Note: the PDK is modified. The flow below ran on ASAP7 with modified .lib files, in which the cells' delays, pin capacitances and power were randomly rescaled. The results are therefore not those of the original ASAP7. The other PDK files (.lef, .gds, wire RC) are unchanged.

--- config.mk ---
export PLATFORM = asap7
export DESIGN_NAME = trig_gen
export DESIGN_NICKNAME = d
export VERILOG_FILES = /design/src/rtl/trig_gen.sv
export SDC_FILE = /design/constraint.sdc
export NUM_CORES = 1
export LEC_CHECK = 0
export ABC_CLOCK_PERIOD_IN_PS = 845
export BUFFER_PORTS_ARGS = -buffer_cell BUFx2_ASAP7_75t_R
export CAP_MARGIN = 10
export CORE_MARGIN = 0.75
export CORE_UTILIZATION = 51
export CORNER = TC
export DETAILED_ROUTE_END_ITERATION = 6
export GPL_ROUTABILITY_DRIVEN = 1
export GPL_TIMING_DRIVEN = 1
export PLACE_DENSITY = 0.78
export SLEW_MARGIN = 25
export SYNTH_ARGS = -nofsm -noshare
export SYNTH_HDL_FRONTEND = slang
export SYNTH_SLANG_ARGS = --single-unit
export TC_NLDM_LIB_FILES = /design/modified/asap7sc7p5t_AO_RVT_TT_nldm_211120.lib /design/modified/asap7sc7p5t_INVBUF_RVT_TT_nldm_220122.lib /design/modified/asap7sc7p5t_OA_RVT_TT_nldm_211120.lib /design/modified/asap7sc7p5t_SIMPLE_RVT_TT_nldm_211120.lib /design/modified/asap7sc7p5t_SEQ_RVT_TT_nldm_220123.lib
--- constraint.sdc ---
# times in ps, capacitances in fF
create_clock -name clk -period 845 [get_ports clk]
set_clock_uncertainty 10 [all_clocks]
set_input_delay 84.5 -clock clk [delete_from_list [all_inputs] [get_ports clk]]
set_output_delay 84.5 -clock clk [all_outputs]
set_load 1 [all_outputs]
--- src/rtl/trig_gen.sv ---
// Trigger generator for the signal analyzer: masked value match, level/edge qualification, occurrence count, post-match delay.
// Optional cycle timestamp of the fire moment is built when TRIG_TIMESTAMP_EN is defined; otherwise trig_time reads 0.
module trig_gen #(
  parameter int DATA_WIDTH = 64,
  parameter int CNT_WIDTH  = 16
) (
  input  logic                  clk,
  input  logic                  rst,
  input  logic [DATA_WIDTH-1:0] probe,
  input  logic                  arm,
  input  logic                  force_trig,
  input  logic [DATA_WIDTH-1:0] match_val,
  input  logic [DATA_WIDTH-1:0] match_mask,
  input  logic                  edge_mode,
  input  logic [CNT_WIDTH-1:0]  count_target,
  input  logic [CNT_WIDTH-1:0]  delay,
  output logic                  trigger,
  output logic                  armed,
  output logic                  fired,
  output logic [CNT_WIDTH-1:0]  hit_count,
  output logic [31:0]           trig_time
);

  typedef enum logic [1:0] {IDLE, ARMED, DELAY, FIRED} state_t;

  state_t                  state_reg, state_next;
  logic [DATA_WIDTH-1:0]   probe_q_reg;
  logic                    arm_q_reg;
  logic                    match_prev_reg;
  logic [DATA_WIDTH-1:0]   match_val_l_reg;
  logic [DATA_WIDTH-1:0]   match_mask_l_reg;
  logic                    edge_mode_l_reg;
  logic [CNT_WIDTH-1:0]    count_target_l_reg;
  logic [CNT_WIDTH-1:0]    delay_l_reg;
  logic [CNT_WIDTH-1:0]    dly_cnt_reg, dly_cnt_next;
  logic [CNT_WIDTH-1:0]    hit_count_reg, hit_count_next;
  logic                    trigger_reg, trigger_next;
  logic                    armed_reg, armed_next;
  logic                    fired_reg, fired_next;

  logic                    arm_rise, arm_fall;
  logic                    load_cfg;
  logic                    match, hit;
  logic [DATA_WIDTH-1:0]   diff_bits;
  logic [CNT_WIDTH-1:0]    target_eff;
  logic [CNT_WIDTH-1:0]    hit_count_inc;
  logic [CNT_WIDTH:0]      hit_sum;
  logic                    count_reached;
  logic                    entering_fired;

  // Per-bit masked mismatch; the word matches when no compared bit differs.
  for (genvar gi = 0; gi < DATA_WIDTH; gi++) begin : g_cmp
    assign diff_bits[gi] = (probe_q_reg[gi] ^ match_val_l_reg[gi]) & match_mask_l_reg[gi];
  end

  assign match    = ~|diff_bits;
  assign hit      = edge_mode_l_reg ? (match & ~match_prev_reg) : match;
  assign arm_rise = arm & ~arm_q_reg;
  assign arm_fall = ~arm & arm_q_reg;

  assign target_eff    = (count_target_l_reg == '0) ? CNT_WIDTH'(1) : count_target_l_reg;
  assign hit_count_inc = (&hit_count_reg) ? hit_count_reg : hit_count_reg + CNT_WIDTH'(1);
  // Compare on the unsaturated sum so a saturated counter still qualifies.
  assign hit_sum       = {1'b0, hit_count_reg} + (CNT_WIDTH+1)'(1);
  assign count_reached = hit_sum >= {1'b0, target_eff};

  // State and datapath register
  always_ff @(posedge clk or negedge rst) begin
    if (!rst) begin
      state_reg          <= IDLE;
      probe_q_reg        <= '0;
      arm_q_reg          <= 1'b0;
      match_prev_reg     <= 1'b1;
      match_val_l_reg    <= '0;
      match_mask_l_reg   <= '0;
      edge_mode_l_reg    <= 1'b0;
      count_target_l_reg <= '0;
      delay_l_reg        <= '0;
      dly_cnt_reg        <= '0;
      hit_count_reg      <= '0;
      trigger_reg        <= 1'b0;
      armed_reg          <= 1'b0;
      fired_reg          <= 1'b0;
    end else begin
      state_reg     <= state_next;
      probe_q_reg   <= probe;
      arm_q_reg     <= arm;
      dly_cnt_reg   <= dly_cnt_next;
      hit_count_reg <= hit_count_next;
      trigger_reg   <= trigger_next;
      armed_reg     <= armed_next;
      fired_reg     <= fired_next;
      // Forcing match_prev high at arm time keeps a match already present from counting as an edge.
      match_prev_reg <= load_cfg ? 1'b1 : match;
      if (load_cfg) begin
        match_val_l_reg    <= match_val;
        match_mask_l_reg   <= match_mask;
        edge_mode_l_reg    <= edge_mode;
        count_target_l_reg <= count_target;
        delay_l_reg        <= delay;
      end
    end
  end

  // Next-state logic; disarm outranks force, force outranks a hit.
  always_comb begin
    state_next     = state_reg;
    dly_cnt_next   = dly_cnt_reg;
    hit_count_next = hit_count_reg;
    load_cfg       = 1'b0;
    if (arm_fall) begin
      state_next = IDLE;
    end else begin
      case (state_reg)
        IDLE: begin
          if (arm_rise) begin
            load_cfg       = 1'b1;
            hit_count_next = '0;
            state_next     = ARMED;
          end
        end
        ARMED: begin
          if (force_trig) begin
            state_next = FIRED;
          end else if (hit) begin
            hit_count_next = hit_count_inc;
            if (count_reached) begin
              if (delay_l_reg == '0) begin
                state_next = FIRED;
              end else begin
                dly_cnt_next = delay_l_reg;
                state_next   = DELAY;
              end
            end
          end
        end
        DELAY: begin
          if (force_trig || (dly_cnt_reg == CNT_WIDTH'(1))) begin
            state_next = FIRED;
          end else begin
            dly_cnt_next = dly_cnt_reg - CNT_WIDTH'(1);
          end
        end
        FIRED: begin
          state_next = FIRED;
        end
        default: begin
          state_next = IDLE;
        end
      endcase
    end
  end

  // Outputs are registered from the next state so trigger rises on the edge that enters FIRED.
  always_comb begin
    trigger_next = (state_next == FIRED);
    fired_next   = (state_next == FIRED);
    armed_next   = (state_next == ARMED) || (state_next == DELAY);
  end

  assign entering_fired = (state_next == FIRED) && (state_reg != FIRED);

  assign trigger   = trigger_reg;
  assign armed     = armed_reg;
  assign fired     = fired_reg;
  assign hit_count = hit_count_reg;

`ifdef TRIG_TIMESTAMP_EN
  logic [31:0] ts_cnt_reg, ts_cnt_next;
  logic [31:0] trig_time_reg;

  // Cycle counter restarts at the arm edge, so the latched value is cycles elapsed since arm.
  assign ts_cnt_next = load_cfg ? 32'd0 : ts_cnt_reg + 32'd1;

  always_ff @(posedge clk or negedge rst) begin
    if (!rst) begin
      ts_cnt_reg    <= 32'd0;
      trig_time_reg <= 32'd0;
    end else begin
      ts_cnt_reg <= ts_cnt_next;
      if (load_cfg) begin
        trig_time_reg <= 32'd0;
      end else if (entering_fired) begin
        trig_time_reg <= ts_cnt_next;
      end
    end
  end

  assign trig_time = trig_time_reg;
`else
  logic unused_fire_flag;
  assign unused_fire_flag = entering_fired;
  assign trig_time        = 32'd0;
`endif

endmodule

--- asap7_excerpts/config.mk ---
# Excerpt of asap7/config.mk
# The design's config.mk overrides what is set with ?=.
export DONT_USE_CELLS          = *x1p*_ASAP7* *xp*_ASAP7*
export DONT_USE_CELLS          += SDF* ICG*
export IO_PLACER_H             ?= M4
export IO_PLACER_V             ?= M5
export PLACE_DENSITY ?= 0.60
export MIN_ROUTING_LAYER       ?= M2
export MIN_CLK_ROUTING_LAYER   ?= M4
export MAX_ROUTING_LAYER       ?= M7
--- asap7_excerpts/tech.lef ---
# Excerpt of asap7/lef/asap7_tech_1x_201209.lef
LAYER M2
  TYPE ROUTING ;
  DIRECTION HORIZONTAL ;
  WIDTH 0.018 ;
  PITCH 0.045 0.036 ;
END M2
LAYER M3
  TYPE ROUTING ;
  DIRECTION VERTICAL ;
  PITCH 0.036 ;
  WIDTH 0.018 ;
END M3
LAYER M4
  TYPE ROUTING ;
  DIRECTION HORIZONTAL ;
  PITCH 0.048 ;
  WIDTH 0.024 ;
END M4
LAYER M5
  TYPE ROUTING ;
  DIRECTION VERTICAL ;
  PITCH 0.048 ;
  WIDTH 0.024 ;
END M5
LAYER M6
  TYPE ROUTING ;
  DIRECTION HORIZONTAL ;
  PITCH 0.064 ;
  WIDTH 0.032 ;
END M6
LAYER M7
  TYPE ROUTING ;
  DIRECTION VERTICAL ;
  PITCH 0.064 ;
  WIDTH 0.032 ;
  TYPE ROUTING ;
  DIRECTION VERTICAL ;
END M7
# Excerpt of asap7/lef/asap7sc7p5t_28_R_1x_220121a.lef
SITE asap7sc7p5t
  CLASS CORE ;
  SIZE 0.054 BY 0.270 ;
END asap7sc7p5t
--- asap7_excerpts/setRC.tcl ---
# Excerpt of asap7/setRC.tcl
# kohm/um and fF/um, for estimates until the routed wires are extracted.
set_layer_rc -layer M2 -resistance 4.62311E-02 -capacitance 1.84542E-01
set_layer_rc -layer M3 -resistance 3.63251E-02 -capacitance 1.53955E-01
set_layer_rc -layer M4 -resistance 2.03083E-02 -capacitance 1.89434E-01
set_layer_rc -layer M5 -resistance 1.93005E-02 -capacitance 1.71593E-01
set_layer_rc -layer M6 -resistance 1.18619E-02 -capacitance 1.76146E-01
set_layer_rc -layer M7 -resistance 1.25311E-02 -capacitance 1.47030E-01
set_wire_rc -signal -resistance 3.23151E-02 -capacitance 1.73323E-01
set_wire_rc -clock -resistance 5.13971E-02 -capacitance 1.44549E-01
--- asap7_excerpts/modified/cells.lib ---
/* Modified .lib (not the original ASAP7 values) */
/* An excerpt, not the whole library; the values are the modified ones that the flow read. Cells:
   for some kinds of gate, the type with the most total area after synthesis. Some cells of the
   worst setup path after layout are included. Delay tables are given for some arcs of that path,
   cut to the rows and columns near its slews and loads. Of an arc's conditions, only those that set
   its delay on the path are kept. The other tables are samples, cut to their first index points.
   Units and nominal conditions, the same in each file, are given once. Other cells, attributes and
   tables are omitted. */
/* /design/modified/asap7sc7p5t_AO_RVT_TT_nldm_211120.lib (modified) */
library (asap7sc7p5t_AO_RVT_TT_nldm_211120) {
  delay_model : table_lookup;
  capacitive_load_unit (1,ff);
  leakage_power_unit : "1pW";
  time_unit : "1ps";
  voltage_unit : "1V";
  nom_voltage : 0.7;
  lu_table_template (delay_template_7x7_x1) {
    variable_1 : input_net_transition;
    variable_2 : total_output_net_capacitance;
  }
  power_lut_template (power_template_7x7_x1) {
    variable_1 : input_transition_time;
    variable_2 : total_output_net_capacitance;
  }
  cell (AO21x1_ASAP7_75t_R) {
    area : 0.08748;
    leakage_power () {
      value : 78.8665;
    }
    pin (Y) {
      direction : output;
      function : "(A1 * A2) + (B)";
      max_capacitance : 46.08;
      internal_power () {
        related_pin : "B";
        when : "(!A1 * !A2)";
        rise_power (power_template_7x7_x1) {
          index_1 ("5, 10, 20");
          index_2 ("0.72, 1.44");
          values ( \
            "0.0909648, 0.0946134", \
            "0.0872208, 0.0906633", \
            "0.0835524, 0.0864537" \
          );
        }
      }
    }
    pin (A1) {
      direction : input;
      capacitance : 0.578266;
      rise_capacitance : 0.578266;
      fall_capacitance : 0.569378;
    }
    pin (A2) {
      direction : input;
      capacitance : 0.592821;
      rise_capacitance : 0.592821;
      fall_capacitance : 0.592394;
    }
    pin (B) {
      direction : input;
      capacitance : 0.593566;
      rise_capacitance : 0.58709;
      fall_capacitance : 0.593566;
    }
  }
  cell (AOI21x1_ASAP7_75t_R) {
    area : 0.11664;
    pin (Y) {
      direction : output;
      function : "(!A1 * !B) + (!A2 * !B)";
      max_capacitance : 23.04;
      timing () {
        related_pin : "B";
        timing_sense : negative_unate;
        timing_type : combinational;
        when : "(A1 * !A2)";
        cell_rise (delay_template_7x7_x1) {
          index_1 ("10, 20, 40");
          index_2 ("0.36, 0.72");
          values ( \
            "15.7662, 17.9838", \
            "20.008, 22.7673", \
            "25.7615, 29.3301" \
          );
        }
      }
    }
    pin (A1) {
      direction : input;
      capacitance : 1.15702;
      rise_capacitance : 1.14278;
      fall_capacitance : 1.15702;
    }
    pin (A2) {
      direction : input;
      capacitance : 1.00182;
      rise_capacitance : 1.00182;
      fall_capacitance : 1.00096;
    }
    pin (B) {
      direction : input;
      capacitance : 1.17974;
      rise_capacitance : 1.17974;
      fall_capacitance : 1.1777;
    }
  }
}
/* /design/modified/asap7sc7p5t_INVBUF_RVT_TT_nldm_220122.lib (modified) */
library (asap7sc7p5t_INVBUF_RVT_TT_nldm_211120) {
  lu_table_template (delay_template_7x7_x1) {
    variable_1 : input_net_transition;
    variable_2 : total_output_net_capacitance;
  }
  cell (BUFx2_ASAP7_75t_R) {
    area : 0.0729;
    leakage_power () {
      value : 96.8625;
    }
    pin (Y) {
      direction : output;
      function : "A";
      max_capacitance : 92.16;
    }
    pin (A) {
      direction : input;
      capacitance : 0.443452;
      rise_capacitance : 0.443452;
      fall_capacitance : 0.443411;
    }
  }
  cell (BUFx6f_ASAP7_75t_R) {
    area : 0.1458;
    pin (Y) {
      direction : output;
      function : "A";
      max_capacitance : 184.32;
      timing () {
        related_pin : "A";
        timing_sense : positive_unate;
        timing_type : combinational;
        cell_fall (delay_template_7x7_x1) {
          index_1 ("10, 20, 40");
          index_2 ("2.88, 5.76, 11.52, 23.04");
          values ( \
            "25.9981, 29.3062, 34.8443, 44.7249", \
            "31.2528, 34.514, 40.0526, 49.9097", \
            "40.0923, 43.5154, 49.2465, 59.1844" \
          );
        }
      }
    }
    pin (A) {
      direction : input;
      capacitance : 0.998382;
      rise_capacitance : 0.997403;
      fall_capacitance : 0.998382;
    }
  }
  cell (INVx1_ASAP7_75t_R) {
    area : 0.04374;
    leakage_power () {
      value : 39.9039;
    }
    pin (Y) {
      direction : output;
      function : "!A";
      max_capacitance : 46.08;
      timing () {
        related_pin : "A";
        timing_sense : negative_unate;
        timing_type : combinational;
        cell_rise (delay_template_7x7_x1) {
          index_1 ("5, 10");
          index_2 ("0.72, 1.44");
          values ( \
            "8.15044, 11.6127", \
            "10.2652, 13.7068" \
          );
        }
      }
    }
    pin (A) {
      direction : input;
      capacitance : 0.607529;
      rise_capacitance : 0.607529;
      fall_capacitance : 0.607254;
    }
  }
}
/* /design/modified/asap7sc7p5t_OA_RVT_TT_nldm_211120.lib (modified) */
library (asap7sc7p5t_OA_RVT_TT_nldm_211120) {
  lu_table_template (delay_template_7x7_x1) {
    variable_1 : input_net_transition;
    variable_2 : total_output_net_capacitance;
  }
  cell (OA31x2_ASAP7_75t_R) {
    area : 0.2187;
    pin (Y) {
      direction : output;
      function : "(A1 * B1) + (A2 * B1) + (A3 * B1)";
      max_capacitance : 92.16;
      timing () {
        related_pin : "A1";
        timing_sense : positive_unate;
        timing_type : combinational;
        cell_fall (delay_template_7x7_x1) {
          index_1 ("10, 20, 40, 80");
          index_2 ("1.44, 2.88, 5.76");
          values ( \
            "46.2325, 52.6457, 63.1695", \
            "49.9086, 56.3026, 66.8342", \
            "56.1267, 62.6519, 73.311", \
            "64.7513, 71.5368, 82.5422" \
          );
        }
      }
      timing () {
        related_pin : "A2";
        timing_sense : positive_unate;
        timing_type : combinational;
        cell_fall (delay_template_7x7_x1) {
          index_1 ("20, 40");
          index_2 ("2.88, 5.76");
          values ( \
            "56.3191, 66.8788", \
            "64.137, 74.8151" \
          );
        }
      }
    }
    pin (A1) {
      direction : input;
      capacitance : 0.811216;
      rise_capacitance : 0.796318;
      fall_capacitance : 0.811216;
    }
    pin (A2) {
      direction : input;
      capacitance : 0.815412;
      rise_capacitance : 0.802006;
      fall_capacitance : 0.815412;
    }
    pin (A3) {
      direction : input;
      capacitance : 0.978549;
      rise_capacitance : 0.978549;
      fall_capacitance : 0.977196;
    }
    pin (B1) {
      direction : input;
      capacitance : 0.461656;
      rise_capacitance : 0.461656;
      fall_capacitance : 0.454525;
    }
  }
  cell (OAI22x1_ASAP7_75t_R) {
    area : 0.1458;
    leakage_power () {
      value : 102.048;
    }
    pin (Y) {
      direction : output;
      function : "(!A1 * !A2) + (!B1 * !B2)";
      max_capacitance : 46.08;
    }
    pin (A1) {
      direction : input;
      capacitance : 0.984648;
      rise_capacitance : 0.969882;
      fall_capacitance : 0.984648;
    }
    pin (A2) {
      direction : input;
      capacitance : 1.11154;
      rise_capacitance : 1.11154;
      fall_capacitance : 1.10979;
    }
    pin (B1) {
      direction : input;
      capacitance : 0.900448;
      rise_capacitance : 0.898903;
      fall_capacitance : 0.900448;
    }
    pin (B2) {
      direction : input;
      capacitance : 1.03205;
      rise_capacitance : 1.03205;
      fall_capacitance : 1.0178;
    }
  }
}
/* /design/modified/asap7sc7p5t_SIMPLE_RVT_TT_nldm_211120.lib (modified) */
library (asap7sc7p5t_SIMPLE_RVT_TT_nldm_211120) {
  lu_table_template (delay_template_7x7_x1) {
    variable_1 : input_net_transition;
    variable_2 : total_output_net_capacitance;
  }
  power_lut_template (power_template_7x7_x1) {
    variable_1 : input_transition_time;
    variable_2 : total_output_net_capacitance;
  }
  cell (AND4x1_ASAP7_75t_R) {
    area : 0.10206;
    leakage_power () {
      value : 81.0725;
    }
    pin (Y) {
      direction : output;
      function : "(A * B * C * D)";
      max_capacitance : 46.08;
      timing () {
        related_pin : "A";
        timing_sense : positive_unate;
        timing_type : combinational;
        cell_rise (delay_template_7x7_x1) {
          index_1 ("5, 10, 20");
          index_2 ("0.72, 1.44, 2.88");
          values ( \
            "46.4925, 53.7747, 66.0977", \
            "48.4852, 55.8297, 68.0618", \
            "53.0983, 60.3728, 72.6539" \
          );
        }
      }
    }
    pin (A) {
      direction : input;
      capacitance : 0.576781;
      rise_capacitance : 0.575659;
      fall_capacitance : 0.576781;
    }
    pin (B) {
      direction : input;
      capacitance : 0.535945;
      rise_capacitance : 0.535945;
      fall_capacitance : 0.524934;
    }
    pin (C) {
      direction : input;
      capacitance : 0.532825;
      rise_capacitance : 0.532825;
      fall_capacitance : 0.520007;
    }
    pin (D) {
      direction : input;
      capacitance : 0.550746;
      rise_capacitance : 0.550746;
      fall_capacitance : 0.538158;
    }
  }
  cell (MAJx2_ASAP7_75t_R) {
    area : 0.13122;
    leakage_power () {
      value : 135.682;
    }
    pin (Y) {
      direction : output;
      function : "(A * B) + (A * C) + (B * C)";
      max_capacitance : 92.16;
      timing () {
        related_pin : "A";
        timing_sense : positive_unate;
        timing_type : combinational;
        when : "(B * !C)";
        cell_fall (delay_template_7x7_x1) {
          index_1 ("20, 40");
          index_2 ("1.44, 2.88, 5.76");
          values ( \
            "51.4784, 57.4762, 67.3666", \
            "61.9704, 67.9625, 77.8546" \
          );
        }
      }
    }
    pin (A) {
      direction : input;
      capacitance : 0.496023;
      rise_capacitance : 0.495721;
      fall_capacitance : 0.496023;
    }
    pin (B) {
      direction : input;
      capacitance : 0.935999;
      rise_capacitance : 0.928579;
      fall_capacitance : 0.935999;
    }
    pin (C) {
      direction : input;
      capacitance : 0.795978;
      rise_capacitance : 0.795978;
      fall_capacitance : 0.795288;
    }
  }
  cell (NAND2x1_ASAP7_75t_R) {
    area : 0.08748;
    leakage_power () {
      value : 81.1996;
    }
    pin (Y) {
      direction : output;
      function : "(!A) + (!B)";
      max_capacitance : 46.08;
      timing () {
        related_pin : "A";
        timing_sense : negative_unate;
        timing_type : combinational;
        cell_rise (delay_template_7x7_x1) {
          index_1 ("5, 10, 20");
          index_2 ("0.72, 1.44");
          values ( \
            "12.5563, 16.143", \
            "14.6319, 18.3363", \
            "19.0583, 22.6929" \
          );
        }
      }
    }
    pin (A) {
      direction : input;
      capacitance : 0.980281;
      rise_capacitance : 0.980281;
      fall_capacitance : 0.944431;
    }
    pin (B) {
      direction : input;
      capacitance : 0.980428;
      rise_capacitance : 0.978955;
      fall_capacitance : 0.980428;
    }
  }
  cell (NOR2x1_ASAP7_75t_R) {
    area : 0.08748;
    leakage_power () {
      value : 48.4171;
    }
    pin (Y) {
      direction : output;
      function : "(!A * !B)";
      max_capacitance : 46.08;
      timing () {
        related_pin : "A";
        timing_sense : negative_unate;
        timing_type : combinational;
        cell_rise (delay_template_7x7_x1) {
          index_1 ("5, 10");
          index_2 ("0.72, 1.44, 2.88");
          values ( \
            "14.529, 18.9211, 27.5735", \
            "16.8828, 21.3095, 30.007" \
          );
        }
      }
      internal_power () {
        related_pin : "B";
        rise_power (power_template_7x7_x1) {
          index_1 ("5, 10");
          index_2 ("0.72, 1.44");
          values ( \
            "0.319313, 0.325571", \
            "0.30919, 0.318819" \
          );
        }
      }
    }
    pin (A) {
      direction : input;
      capacitance : 0.89121;
      rise_capacitance : 0.857731;
      fall_capacitance : 0.89121;
    }
    pin (B) {
      direction : input;
      capacitance : 0.90529;
      rise_capacitance : 0.90529;
      fall_capacitance : 0.903092;
    }
  }
  cell (OR3x1_ASAP7_75t_R) {
    area : 0.08748;
    leakage_power () {
      value : 61.2476;
    }
    pin (Y) {
      direction : output;
      function : "(A) + (B) + (C)";
      max_capacitance : 46.08;
    }
    pin (A) {
      direction : input;
      capacitance : 0.425886;
      rise_capacitance : 0.425886;
      fall_capacitance : 0.424377;
    }
    pin (B) {
      direction : input;
      capacitance : 0.398205;
      rise_capacitance : 0.390055;
      fall_capacitance : 0.398205;
    }
    pin (C) {
      direction : input;
      capacitance : 0.398411;
      rise_capacitance : 0.389501;
      fall_capacitance : 0.398411;
    }
  }
  cell (OR4x2_ASAP7_75t_R) {
    area : 0.11664;
    pin (Y) {
      direction : output;
      function : "(A) + (B) + (C) + (D)";
      max_capacitance : 92.16;
      timing () {
        related_pin : "A";
        timing_sense : positive_unate;
        timing_type : combinational;
        cell_fall (delay_template_7x7_x1) {
          index_1 ("20, 40, 80");
          index_2 ("1.44, 2.88, 5.76, 11.52");
          values ( \
            "69.4316, 76.9124, 88.6942, 107.785", \
            "78.303, 85.7815, 97.5145, 116.619", \
            "95.3841, 102.958, 114.716, 133.936" \
          );
        }
      }
    }
    pin (A) {
      direction : input;
      capacitance : 0.427861;
      rise_capacitance : 0.427861;
      fall_capacitance : 0.427131;
    }
    pin (B) {
      direction : input;
      capacitance : 0.397135;
      rise_capacitance : 0.388698;
      fall_capacitance : 0.397135;
    }
    pin (C) {
      direction : input;
      capacitance : 0.394793;
      rise_capacitance : 0.3866;
      fall_capacitance : 0.394793;
    }
    pin (D) {
      direction : input;
      capacitance : 0.407331;
      rise_capacitance : 0.398473;
      fall_capacitance : 0.407331;
    }
  }
  cell (TIEHIx1_ASAP7_75t_R) {
    area : 0.04374;
    leakage_power () {
      value : 0.517331;
    }
    pin (H) {
      direction : output;
      function : "1";
    }
  }
  cell (XNOR2x2_ASAP7_75t_R) {
    area : 0.16038;
    leakage_power () {
      value : 208.153;
    }
    pin (Y) {
      direction : output;
      function : "(A * B) + (!A * !B)";
      max_capacitance : 92.16;
      timing () {
        related_pin : "A";
        timing_sense : positive_unate;
        timing_type : combinational;
        when : "B";
        cell_rise (delay_template_7x7_x1) {
          index_1 ("5, 10");
          index_2 ("1.44, 2.88, 5.76");
          values ( \
            "34.4099, 40.2171, 50.1898", \
            "36.2242, 42.0306, 52.0053" \
          );
        }
      }
    }
    pin (A) {
      direction : input;
      capacitance : 1.05047;
      rise_capacitance : 1.04586;
      fall_capacitance : 1.05047;
    }
    pin (B) {
      direction : input;
      capacitance : 1.01558;
      rise_capacitance : 1.01558;
      fall_capacitance : 0.902632;
    }
  }
}
/* /design/modified/asap7sc7p5t_SEQ_RVT_TT_nldm_220123.lib (modified) */
library (asap7sc7p5t_SEQ_RVT_TT_nldm_220123) {
  lu_table_template (delay_template_7x7) {
    variable_1 : input_net_transition;
    variable_2 : total_output_net_capacitance;
  }
  power_lut_template (passive_power_template_7x1) {
    variable_1 : input_transition_time;
  }
  cell (DFFASRHQNx1_ASAP7_75t_R) {
    area : 0.37908;
    leakage_power () {
      value : 181.79;
    }
    pin (QN) {
      direction : output;
      function : "IQN";
      max_capacitance : 46.08;
      timing () {
        related_pin : "CLK";
        timing_sense : non_unate;
        timing_type : rising_edge;
        cell_fall (delay_template_7x7) {
          index_1 ("20, 40");
          index_2 ("1.44, 2.88, 5.76");
          values ( \
            "119.48, 136.659, 162.044", \
            "130.187, 147.371, 172.764" \
          );
        }
      }
    }
    pin (CLK) {
      direction : input;
      capacitance : 0.370319;
      rise_capacitance : 0.370319;
      fall_capacitance : 0.368877;
      internal_power () {
        when : "(!D * !RESETN * !SETN * !QN)";
        rise_power (passive_power_template_7x1) {
          index_1 ("5, 10, 20");
          values ( \
            "0.301726, 0.298442, 0.292928" \
          );
        }
      }
    }
    pin (D) {
      direction : input;
      capacitance : 0.449343;
      rise_capacitance : 0.449343;
      fall_capacitance : 0.447004;
    }
    pin (RESETN) {
      direction : input;
      capacitance : 0.591832;
      rise_capacitance : 0.591832;
      fall_capacitance : 0.589859;
    }
    pin (SETN) {
      direction : input;
      capacitance : 0.86356;
      rise_capacitance : 0.861792;
      fall_capacitance : 0.86356;
    }
    ff (IQN,IQNN) {
      clear : "!SETN";
      clocked_on : "CLK";
      next_state : "!D";
      preset : "!RESETN";
    }
  }
}
(results with the modified .lib)
The excerpt's cells in the synthesized netlist
{ "synth_cells_by_type": {"columns": ["cell_type", "n", "area_um2"], "rows": [
  ["DFFASRHQNx1", 263, 99.698],
  ["AO21x1", 205, 17.933],
  ["NOR2x1", 187, 16.359],
  ["XNOR2x2", 75, 12.028],
  ["BUFx2", 90, 6.561],
  ["OAI22x1", 32, 4.666],
  ["OR3x1", 29, 2.537],
  ["INVx1", 55, 2.406],
  ["AND4x1", 15, 1.531],
  ["AOI21x1", 11, 1.283],
  ["OA31x2", 4, 0.875],
  ["NAND2x1", 9, 0.787],
  ["BUFx6f", 5, 0.729],
  ["OR4x2", 2, 0.233],
  ["MAJx2", 1, 0.131],
  ["TIEHIx1", 1, 0.044],
  ["types not in the excerpt (23)", 151, 16.986],
  ["all cells", 1135, 184.787]
]} }

Worst setup path after layout, arc by arc
With extracted wires. A load is pins plus wire; the timer also models wire resistance, so a delay can differ from the table's value at that load.
{ "layout_path_start": {"kind": "register -> register", "launch_clock_arrival_ps": 146.9} }
{ "layout_arcs": {"columns": ["cell_type", "arc", "edges", "input_wire_delay_ps", "input_transition_ps", "fanout", "load_cap_fF", "cell_delay_ps"], "rows": [
  ["DFFASRHQNx1", "CLK -> QN", "rise -> fall", 0.0, 20.0, 4, 2.18, 128.2],
  ["OR4x2", "A -> Y", "fall -> fall", 0.1, 63.6, 7, 5.50, 106.0],
  ["OR3x1", "A -> Y", "fall -> fall", 1.3, 53.1, 4, 2.36, 71.9],
  ["OR4x2", "A -> Y", "fall -> fall", 0.4, 38.7, 2, 1.51, 78.0],
  ["MAJx2", "A -> Y", "fall -> fall", 0.2, 29.7, 2, 1.34, 56.1],
  ["OA31x2", "B1 -> Y", "fall -> fall", 0.2, 20.8, 3, 2.46, 63.5],
  ["OA31x2", "A1 -> Y", "fall -> fall", 0.2, 31.0, 1, 0.56, 49.3],
  ["OA31x2", "B1 -> Y", "fall -> fall", 0.0, 26.6, 2, 1.61, 63.1],
  ["OA31x2", "A2 -> Y", "fall -> fall", 0.1, 25.4, 4, 3.32, 59.8],
  ["BUFx6f", "A -> Y", "fall -> fall", 0.4, 36.6, 9, 6.56, 42.4],
  ["OA21x2", "A1 -> Y", "fall -> fall", 1.1, 19.9, 1, 1.28, 49.3],
  ["AOI21x1", "B -> Y", "fall -> rise", 0.1, 21.0, 1, 0.52, 21.5]
]} }
{ "layout_path_end": {"t_arrival_ps": 940.5, "required_ps": 944.2, "slack_ps": 3.7} }

(results with the modified .lib)
==> reports/qor.yml <==
avgRoutedWirePerCell_um: 2.25
timing.final.crit_period_ps: 841
clk-insertion-delay-late_ps: 151
synth-main-ff-cell: "DFFASRHQNx1"
hp-class: "primary input to register"
detailedPlacementHpwl_um: 2810
core_area_um2: 359
first_global_vias: 14300
max-vdd-ir-drop_v: 0.00225
dieArea_um2: 422
pwr_cell_area_mw_per_mm2: 7020
post_synthesis_sequential_element_count: 263
floorplan.die.height_um: 20.5
vias: 17000
grt_overflow_total: 0
finalWeightedCongestion: 0.575
port-buffer-count: 247
fin_tns_setup_ps: 0
count_leader_synth: "DFFASRHQNx1"
netlist_instances: 1135
maxCapViolations: 0
tritoncts: "done"
grt_first_pass_wirelength_um: 7100
average_instance_area_after_synthesis_um2: 0.163
classification_of_the_worst_setup_path: "register to register"
htree_num_levels: 2
cts_inserted_buffers: 35
clk_root_buffer_cell: "BUFx4"
synth-seq-area-share_pct: 54.0
total_routing_usage_gr_pct: 12.9
synth.cells.most_frequent: "263 x DFFASRHQNx1, 205 x AO21x1, 187 x NOR2x1, 90 x BUFx2, 75 x XNOR2x2"
syn2layout_area_growth_pct: 51.7
pin_count_of_the_biggest_net_entering_global_routing: 109
layout-drive-gt1-share_pct: 51.4
route.detailed.vias_per_inst: 6.62
numClockSinks: 263
die-width_um: 20.5
drt_drc_violations_left: 0
netlist_area_um2: 185
num_io_pins: 280
status: "finished, final reports clean"
timing.critical_path.arrival_ps: 941
drt_pass1_iterations: 4
synthDistinctLibCells: 39
power.static_leakage_nw: 133
relative_slew_slack_pct: 25.6
timing.final.setup_violations: 0
crit_path_end_kind: "register"
preCtsSetupSlack_ps: -15.9
totalPowerFinal_w: 0.00197
finalCritPeriodShare_pct: 99.6
postRouteAntennaNets: 0
critPathRequiredTime_ps: 944
timing.final.ws_setup_ps: 3.68
routed_wl_um: 5780
yosysTopAreaCellShare_pct: 54.0
setup_repair_after_global_routing_missed_its_margin: "true"
rows: 70
worst-slew-pin-transition_ps: 238
initial_core_util_pct: 51.4
clkSlewWorstSetupHoldPaths_ps: 21
yosysWarningCount: 1
synth-async-reset-ratio_pct: 100
post_synth_main_area_contributors: "DFFASRHQNx1 54%, AO21x1 9.7%, NOR2x1 8.9%"
antenna-diode-count: 0
hold_ws_ps: 8.53
finalNetCount: 2639
max_clock_freq_ghz: 1.19
synth_top_cell_by_area: "DFFASRHQNx1"
cp-start-kind: "register"
ctsLongestPathBuffers: 3
hold_violations: 0
critical_path.max_fanout: 9
detail_route.iter0.violations: 468
slew_viol_final: 0
## per-stage QoR
| step | cell area, um2 | util [%] | std cells |
|---|---|---|---|
| 2_1_floorplan | 198 | - | 1428 |
| 3_3_place_gp | 217 | 60.5 | 1769 |
| 3_5_place_dp | 217 | 60.5 | 1769 |
| 4_1_cts | 253 | 70.4 | 2200 |
| 5_1_grt | 280 | 78.0 | 2572 |
| 6_report | 280 | 78.0 | 2572 |
## final cells by class
type	count	area, um2
flip-flops and latches	263	99.7
fillers	1297	79.0
repair buffers	1044	77.7
multi-input cells	716	75.2
tie cells	295	12.9
clock buffers	53	7.89
well taps	140	4.08
inverters	55	2.41
clock inverters	6	0.379
## path summary, 6_finish.rpt
check / from / endpoint / slack (ps) / depth (start not counted)
min in group asynchronous: rst / armed / 23 / 5
max in group asynchronous: rst / match_prev_reg / 653 / 5
worst min-delay path: edge_mode / edge_mode_l_reg / 9 / 4
worst min register to register: dly_cnt_reg[11] / dly_cnt_reg[11] / 123 / 2
worst max-delay path: hit_count[0] / dly_cnt_reg[9] / 4 / 11
worst max register to register: hit_count[0] / dly_cnt_reg[9] / 4 / 11
## cells in the final DEF, fill, tap and decap left out, drive strengths merged, types with 2 or more instances in the layout
master and count:
AO22 3, OA21 19, AOI22 3, XNOR2 75, OR4 17, OR3 29, NAND2 9, AND5 5
AND4 15, OAI22 32, AOI211 3, NOR3 6, OAI21 10, NOR2 187, BUF 1097, AO21 205
AO221 2, DFFASRHQN 263, INV 61, OR2 8, XOR2 6, AND2 16, AOI21 11, TIELO 32
OA22 3, OA211 5, AO32 20, OA31 4, TIEHI 263, AND3 17
## critical path, cell delays in order (launching register included)
cell,delay [ps]
DFFASRHQNx1,128
OR4x2,106
OR3x1,72
OR4x2,78
MAJx2,56
OA31x2,64
OA31x2,49
OA31x2,63
OA31x2,60
BUFx6f,42
OA21x2,49
AOI21x1,22
## timing repair
| action | in CTS | in global routing |
|---|---|---|
| hold buffers | 368 | 369 |
| endpoints found under the setup margin | 15 | 15 |
| pin swaps | 4 | 7 |
| setup buffers | 4 | 2 |
| hold endpoints to repair | 291 | 154 |
| cloned | 0 | 1 |
## cell families after synthesis
group | after synthesis | share of synthesized area, %
simple gates | 311 | 15.4
xor+xnor | 81 | 7.03
other cells | 2 | 0.0473
fa+ha+maj | 1 | 0.0710
compound gates | 323 | 18.1
flops | 263 | 54.0
buf+inv | 154 | 5.44
## power breakdown
| part | switching (W) | leakage [nW] | internal (W) |
|---|---|---|---|
| logic | 0.000341 | 97.1 | 0.000558 |
| clock network | 0.000122 | 7.63 | 0.000225 |
| registers | 0.000128 | 28.5 | 0.000593 |
## metal layers
layer	part of all wire, %	wire, um	track usage (%)
M2	27	1580	26.9
M3	56	3210	28.5
M4	12	691	3.69
M5	5.2	300	3.91
M6	0.035	2	0
M7	0	0	0
Power figures use the tool's default switching activity.
